==> src/rtl/johnson_pkg.sv <==
// Shared types, constants and the Johnson word decoder
// for the Johnson-bus receive checker.
package johnson_pkg;

    localparam int JOHNSON_WIDTH  = 8;
    localparam int JOHNSON_PHASES = 2 * JOHNSON_WIDTH;

    typedef enum logic [1:0] {
        UNLOCK,
        ACQUIRE,
        LOCKED
    } lock_state_t;

    // Returns {legal, phase}; an unmatched word returns all zeros.
    function automatic logic [4:0] johnson_decode_fn(
        input logic [0:JOHNSON_WIDTH-1] w
    );
        logic [0:JOHNSON_WIDTH-1] pat;
        logic [4:0]               res;
        res = '0;
        for (int k = 0; k < JOHNSON_PHASES; k++) begin
            for (int i = 0; i < JOHNSON_WIDTH; i++) begin
                if (k <= JOHNSON_WIDTH)
                    pat[i] = (i < k);
                else
                    pat[i] = (i >= k - JOHNSON_WIDTH);
            end
            if (w == pat)
                res = {1'b1, 4'(k)};
        end
        return res;
    endfunction

endpackage

==> src/rtl/johnson_rx_checker_decode.sv <==
// Combinational decode of one Johnson word
// into a legal flag and a phase index.
module johnson_decode
    import johnson_pkg::*;
(
    input  logic [0:JOHNSON_WIDTH-1] word,
    output logic                     legal,
    output logic [3:0]               phase
);

    always_comb begin
        {legal, phase} = johnson_decode_fn(word);
    end

endmodule

==> config.mk <==
export PLATFORM = asap7
export DESIGN_NAME = johnson_decode
export DESIGN_NICKNAME = d
export VERILOG_FILES = /design/src/rtl/johnson_pkg.sv /design/src/rtl/johnson_rx_checker_decode.sv
export SDC_FILE = /design/constraint.sdc
export NUM_CORES = 1
export LEC_CHECK = 0
export BUFFER_PORTS_ARGS = -buffer_cell BUFx2_ASAP7_75t_R
export CAP_MARGIN = 10
export CORE_MARGIN = 2
export CORE_UTILIZATION = 25
export CORNER = WC
export DETAILED_ROUTE_END_ITERATION = 12
export PLACE_DENSITY = 0.45
export SKIP_LAST_GASP = 1
export SYNTH_ARGS = -nofsm -noshare
export SYNTH_HDL_FRONTEND = slang
export SYNTH_SLANG_ARGS = --single-unit
==> constraint.sdc <==
# times in ps, capacitances in fF
create_clock -name vclk -period 370
set_input_delay 55.5 -clock vclk [all_inputs]
set_output_delay 55.5 -clock vclk [all_outputs]
set_load 5 [all_outputs]
==> results of run 1 <==
[path summary, 6_finish.rpt]
path	from	endpoint	slack (ps)	depth (start not counted)
hold / removal	word[5]	phase[1]	242	4
setup / recovery	word[7]	phase[0]	3	6
[cells in the final DEF, fill, tap and decap left out, types with 2 or more instances in the layout]
master and n:
AND2x2 4, AND3x1 2, AND5x2 2, AO21x1 5, AOI211x1 2, BUFx2 20
BUFx3 5, BUFx6f 2, INVx1 3, NOR2x1 5, OR2x2 2, OR4x1 2
[where the power goes]
part / switching (mW) / leakage [nW] / internal, mW
clock network: 0 / 0 / 0
logic: 0.00519 / 99.8 / 0.00479
registers: 0 / 0 / 0
total: 0.00519 / 99.8 / 0.00479
[layout make-up]
class	count	area share, %
multi-input cells	36	57.72
repair buffers	27	28.96
well taps	30	11.58
inverters	3	1.737
[repair_timing]
item                                    CTS  global route
pin swaps                                 2             2
hold endpoints to repair                  0             0
endpoints found under the setup margin    2             3
resized for setup                         8             3
[metrics by stage]
step           cells  worst slack, ps
3_3_place_gp      96           -10.93
5_1_grt           96           -5.672
4_1_cts           96           0.1050
3_5_place_dp      96           -11.84
2_1_floorplan     42            36.15
6_report          96            3.392
[cell families after synthesis]
| family | count (synthesis) | share of synthesized area (%) |
|---|---|---|
| buf+inv | 6 | 11.71 |
| simple gates | 22 | 51.95 |
| compound gates | 14 | 36.34 |
[routing by layer]
layer / global-route usage [%] / up-vias / routed length, um
M4: 1.122 / 7 / 14
M3: 4.677 / 21 / 58
M7: 0 / - / 0
M5: 0.5383 / 0 / 8
M2: 4.243 / 248 / 40
M1: - / 209 / -
M6: 0 / 0 / 0
==> impl_metrics.csv, run 1 <==
group,metric,value,unit
status,outcome,"completed",
placed_design,place.gp.congestion,0.4981,
synthesis,ys_types,21,
placed_design,port_buffers,13,
finish,final_core_util,43.17,%
critical_path,path_class,"in -> out",
floorplan,coreArea,17.50,sq um
synthesis,ys_warn_count,1,
synthesis,synth_area,4.855,sq um
synthesis,syn_avg_cell_area,0.1156,sq um
synthesis,syn-num-nets,50,
timing,slew-limit-headroom,83.55,%
critical_path,cp-end-kind,"output port",
drt,ant_nets,0,
timing,rsz0062_at_grt,"true",
drt,dr.pass1.iters,3,
timing,fin_setup_tns,0,ps
synthesis,synth_top_area_share,12.01,%
placed_design,place_area,7.275,sq um
global_route,grt_pass1_wl,220,um
drt,avgViaCountPerCell,5.052,
global_route,grt_overflow,0,
power,total_power,10.08,uW
finish,multi_input_area,4.359,sq um
placed_design,dp_hpwl,114.4,um
synthesis,netlist_instances,42,
finish,nNetsFinal,76,
finish,final_cell_area,7.552,sq um
timing,worst_pin_slew,52.63,ps
critical_path,startpoint_type,"input port",
floorplan,ios,13,
synthesis,synth.area.top_cells,"AND5x2 (12%), AO21x1 (9.0%), BUFx6f (9.0%), NOR2x1 (9.0%), AND2x2 (7.2%)",
floorplan,die_h,8.406,um
drt,drcViolationCount,0,
timing,slew_viol_final,0,
power,leakagePower,99.84,nW
timing,fin_crit_sh,99.08,%
drt,route.detailed.wl_per_inst,1.271,um
global_route,grt_pass1_vias,533,
floorplan,start_util,27.75,%
cts,post-cts-setup-buffers,0,
timing,hold_violations,0,
synthesis,synth-seq-area-share,0,%
critical_path,crit_required,315,ps
finish,seq_area,0,sq um
finish,fillers,114,
synthesis,synth_top_area_cell,"AND5x2",
timing,finalSetupViolCount,0,
critical_path,path_max_fanout,4,
power,powerDensity,1335,nW/um^2
critical_path,cp_data_arrival_time,311,ps
run,max_cap_violations,0,
cts,cts_hold_buf,0,
hold_path,hp-class,"in -> out",
synthesis,synthTopCellsByCount,"AO21x1 (5), NOR2x1 (5), AND2x2 (4)",
drt,routed_wl,122,um
drt,vias,485,
finish,clkbuf_count,0,
critical_path,critPathTopFamily,"compound AO/OA/AOI/OAI gates",
drt,dr.first_iter.drc_count,16,
finish,area_growth,55.56,%
critical_path,cp_slowest_cell,"AO221x1",
power,vdd_drop_max,245.5,uV
floorplan,row_count,15,
critical_path,max_stage_delay,51,ps
finish,drive_above_1_share,62.12,%
finish,antenna_cells,0,
global_route,grtUsageTotal,2.197,%
timing,finalHoldWorstSlack,241.9,ps
timing,period_needed,366.6,ps
timing,clock.fmax,2728,MHz
floorplan,die_width,8.406,um
global_route,grt_max_degree,8,
floorplan,die_area,70.66,sq um
critical_path,critPathBufInv,2,
critical_path,cp_cell_sequence,"BUFx2 > AND5x2 > AO32x1 > AO221x1 > OA31x2 > BUFx6f",
finish,n_sequential_cell,0,
No activity file was read; power rests on OpenSTA's default activity.
==> run 2: changes to the inputs <==
--- a/config.mk
+++ b/config.mk
@@ -7,11 +7,11 @@
 export LEC_CHECK = 0
 export BUFFER_PORTS_ARGS = -buffer_cell BUFx2_ASAP7_75t_R
 export CAP_MARGIN = 10
-export CORE_MARGIN = 2
-export CORE_UTILIZATION = 25
+export CORE_AREA = 2 2 6.1 6.3
 export CORNER = WC
 export DETAILED_ROUTE_END_ITERATION = 12
-export PLACE_DENSITY = 0.45
+export DIE_AREA = 0 0 8.1 8.3
+export PLACE_DENSITY = 0.51
 export SKIP_LAST_GASP = 1
 export SYNTH_ARGS = -nofsm -noshare
 export SYNTH_HDL_FRONTEND = slang
==> run 2 against run 1 <==
Effect of this change: sequential cell count unchanged; sequential share of layout area unchanged; worst setup slack improved by 2.2 ps; critical path depth unchanged; final cell count decreased by 4.2%; maximum frequency increased by 0.60%; global-route usage decreased by 0.12 points; first-iteration DRC count decreased by 25%; critical path type unchanged; critical endpoint unchanged.
==> impl_metrics.csv, run 2 (same netlist as run 1, synthesis figures left out) <==
group,metric,value,unit
floorplan,ios,13,
drt,wl_m3,45,um
critical_path,critPathTopFamily,"compound AO/OA/AOI/OAI gates",
placed_design,place.gp.congestion,0.4896,
power,total_power,9.177,uW
floorplan,die_area,67.23,sq um
power,leakagePower,92.54,nW
finish,final_cell_area,7.130,sq um
timing,slew_viol_final,0,
timing,finalSetupViolCount,0,
finish,drive_above_1_share,56.45,%
finish,clkbuf_count,0,
critical_path,cp-end-kind,"output port",
drt,ant_nets,0,
cts,cts_hold_buf,0,
timing,fin_crit_sh,98.49,%
drt,m2_length,50,um
timing,worst_slack,5.582,ps
timing,finalHoldWorstSlack,246.5,ps
drt,dr.pass1.iters,2,
critical_path,critical_path.endpoint,"phase[0]",
floorplan,die_h,8.300,um
finish,final_cell_mix,"BUFx2 (16), BUFx3 (6), NOR2x1 (5), AO21x1 (5), AND2x2 (4)",
critical_path,cp.depth,6,
hold_path,hp-class,"in -> out",
status,outcome,"completed",
finish,seq_area,0,sq um
global_route,grt_pass1_vias,468,
timing,slew-limit-headroom,83.71,%
global_route,grt_overflow,0,
finish,n_sequential_cell,0,
drt,wl_m4,13,um
global_route,grt_max_degree,8,
critical_path,cp_slowest_cell,"AO221x1",
finish,antenna_cells,0,
placed_design,port_buffers,13,
critical_path,cp_data_arrival_time,309,ps
drt,route.detailed.wl_per_inst,1.239,um
critical_path,startpoint_type,"input port",
drt,routed_wl,114,um
power,powerDensity,1287,nW/um^2
critical_path,crit_required,315,ps
critical_path,path_class,"in -> out",
placed_design,place_ws,-12.92,ps
floorplan,die_width,8.100,um
finish,nNetsFinal,72,
floorplan,row_count,15,
placed_design,dp_hpwl,106.4,um
finish,area_growth,46.85,%
timing,worst_pin_slew,52.12,ps
critical_path,critPathBufInv,2,
drt,drcViolationCount,0,
timing,clock.fmax,2744,MHz
power,vdd_drop_max,233.1,uV
run,max_cap_violations,0,
global_route,grt_pass1_wl,198,um
critical_path,max_stage_delay,51,ps
floorplan,coreArea,16.18,sq um
timing,hold_violations,0,
finish,layout_commonest_cell,"BUFx2",
timing,period_needed,364.4,ps
critical_path,crit_start,"word[7]",
drt,dr.first_iter.drc_count,12,
floorplan,start_util,30.00,%
global_route,grtUsageTotal,2.076,%
placed_design,place_area,6.998,sq um
drt,avgViaCountPerCell,5.076,
critical_path,cp_cell_sequence,"BUFx2 > AND5x2 > AO32x1 > AO221x1 > OA31x2 > BUFx6f",
critical_path,path_max_fanout,4,
hold_path,hold_path_depth,4,
drt,vias,467,
timing,rsz0062_at_grt,"false",
-- run 2: report_power, final --
group	leakage, nW	switching (mW)	total (mW)	internal (mW)
clock network	0	0	0	0
logic	92.5	0.00489	0.00918	0.00420
registers	0	0	0	0
total	92.5	0.00489	0.00918	0.00420
-- run 2: worst min-delay path by stage --
stage | startpoint | end | slack [ps]
global placement | word[4] | phase[1] | 252
CTS | word[6] | phase[2] | 248
floorplan | word[2] | phase[0] | 179
detailed placement | word[4] | phase[1] | 252
finish | word[5] | phase[1] | 247
global route | word[5] | phase[1] | 252
-- run 2: cell type report --
type	count	area, sq um
well taps	30	0.8748
fillers	99	9.054
repair buffers	23	1.837
inverters	3	0.1312
multi-input cells	36	4.287
-- run 2: repair_timing --
action,in CTS,in global routing
pin swaps,1,2
setup buffers,0,0
setup endpoints to repair,2,2
gates cloned,0,0
resized for setup,4,3
-- run 2: metal layers --
| layer | track usage (%) | vias to the layer above | part of all wire (%) |
|---|---|---|---|
| M5 | 0.2489 | 0 | 3.5 |
| M3 | 3.946 | 19 | 39 |
| M4 | 1.020 | 4 | 11 |
| M1 | - | 201 | - |
| M6 | 0 | 0 | 0 |
| M2 | 4.796 | 243 | 44 |
| M7 | 0 | - | 0 |
-- run 2: stage by stage --
stage,utilization (%),instances,setup TNS [ps]
final,44.05,92,0
after global routing,44.05,92,0
after CTS,43.69,92,-0.01668
after detailed placement,43.24,92,-16.01
after global placement,43.24,92,-16.83
after floorplan,-,42,0
==> run 3: changes to the inputs <==
--- a/config.mk
+++ b/config.mk
@@ -12,6 +12,7 @@
 export DETAILED_ROUTE_END_ITERATION = 12
 export DIE_AREA = 0 0 8.1 8.3
 export PLACE_DENSITY = 0.51
+export SETUP_SLACK_MARGIN = 50.0
 export SKIP_LAST_GASP = 1
 export SYNTH_ARGS = -nofsm -noshare
 export SYNTH_HDL_FRONTEND = slang
==> run 3 against run 2 <==
Effect of this change: critical path depth unchanged; final area is 13% higher; sequential cell count is the same; die area unchanged; combinational power increased by 23%; total power increased by 23%; non-clock buffer count is 2 higher; final cell count grew 2.2%; maximum frequency rose by 2.5%.
==> impl_metrics.csv, run 3 (same netlist as run 1, synthesis figures left out) <==
group,metric,value,unit
status,outcome,"completed",
global_route,grt_max_degree,8,
floorplan,coreArea,16.18,sq um
critical_path,path_max_fanout,7,
global_route,grtUsageTotal,2.211,%
floorplan,start_util,30.00,%
power,vdd_drop_max,227.8,uV
finish,antenna_cells,0,
timing,rsz0062_at_grt,"true",
global_route,grt_pass1_wl,210,um
timing,worst_pin_slew,51.35,ps
placed_design,place_area,7.115,sq um
drt,route.detailed.wl_per_inst,1.234,um
finish,area_growth,66.67,%
finish,drive_above_1_share,59.38,%
timing,hold_violations,0,
timing,fin_setup_tns,0,ps
floorplan,ios,13,
finish,layout_commonest_cell,"BUFx3",
placed_design,place.gp.congestion,0.4993,
floorplan,die_area,67.23,sq um
drt,dr.pass1.iters,3,
timing,finalSetupViolCount,0,
power,total_power,11.27,uW
placed_design,port_buffers,13,
finish,final_core_util,50.00,%
global_route,grt_pass1_vias,488,
global_route,grt_overflow,0,
drt,ant_nets,0,
finish,final_cell_mix,"BUFx3 (10), NOR2x1 (5), AO21x1 (5), BUFx4f (5), BUFx2 (5)",
critical_path,cp_data_arrival_time,300,ps
drt,drcViolationCount,0,
finish,seq_area,0,sq um
floorplan,die_width,8.100,um
cts,post-cts-setup-buffers,0,
placed_design,dp_hpwl,110,um
run,max_cap_violations,0,
drt,avgViaCountPerCell,4.904,
timing,period_needed,355.5,ps
critical_path,path_class,"in -> out",
finish,final_cell_area,8.092,sq um
critical_path,crit_required,315,ps
timing,slew_viol_final,0,
timing,fin_crit_sh,96.08,%
drt,routed_wl,116,um
drt,dr.first_iter.drc_count,9,
finish,clkbuf_count,0,
critical_path,cp-end-kind,"output port",
power,powerDensity,1393,nW/um^2
critical_path,startpoint_type,"input port",
timing,clock.fmax,2813,MHz
power,leakagePower,118.7,nW
drt,vias,461,
floorplan,row_count,15,
hold_path,hp-class,"in -> out",
cts,cts_hold_buf,0,
finish,fillers,105,
finish,nNetsFinal,74,
timing,slew-limit-headroom,83.95,%
finish,n_sequential_cell,0,
floorplan,die_h,8.300,um
## run 3: cell count changes in the layout (fill, tap and decap cells not counted)
cell	before	now
BUFx4f	0	5
BUFx6f	1	3
BUFx2	16	5
AND3x2	0	1
AND3x1	3	2
BUFx12f	0	2
BUFx3	6	10
## run 3: final cells by class
type / instances / area [sq um] / area share (%)
inverters: 3 / 0.1312 / 1.622
multi-input cells: 36 / 4.301 / 53.15
well taps: 30 / 0.8748 / 10.81
repair buffers: 25 / 2.785 / 34.41
## run 3: metrics by stage
step	hold WS [ps]	cells	worst slack, ps
finish	227.4	94	14.51
global route	230.1	94	9.118
CTS	228.0	94	15.23
detailed placement	252.9	94	-11.97
global placement	253.5	94	-12.89
floorplan	178.8	42	39.14
## run 3: power breakdown
group / total [mW] / internal (mW) / leakage, nW / switching (mW)
Combinational: 0.0113 / 0.00620 / 119 / 0.00495
Clock: 0 / 0 / 0 / 0
Sequential: 0 / 0 / 0 / 0
## run 3: timing repair
action,4_1_cts,5_1_grt
resized for setup,37,1
pin swaps,11,0
endpoints found under the setup margin,5,5
## run 3: worst paths after layout
kind | startpoint | end | slack [ps] | depth (start not counted)
max | word[5] | phase[0] | 15 | 6
min | word[1] | phase[1] | 227 | 4
## run 3: metal layers
layer / wire length (um) / share of wire, % / global-route usage (%)
M2: 43 / 37 / 4.332
M3: 49 / 42 / 4.503
M4: 18 / 16 / 1.500
M5: 4 / 3.4 / 0.3734
M6: 0 / 0 / 0
M7: 0 / 0 / 0
## run 3: critical path, stage by stage
cell and delay (ps):
BUFx4f 29, AND5x2 45, AO32x1 49, AO221x1 50, OA31x2 40, BUFx6f 31
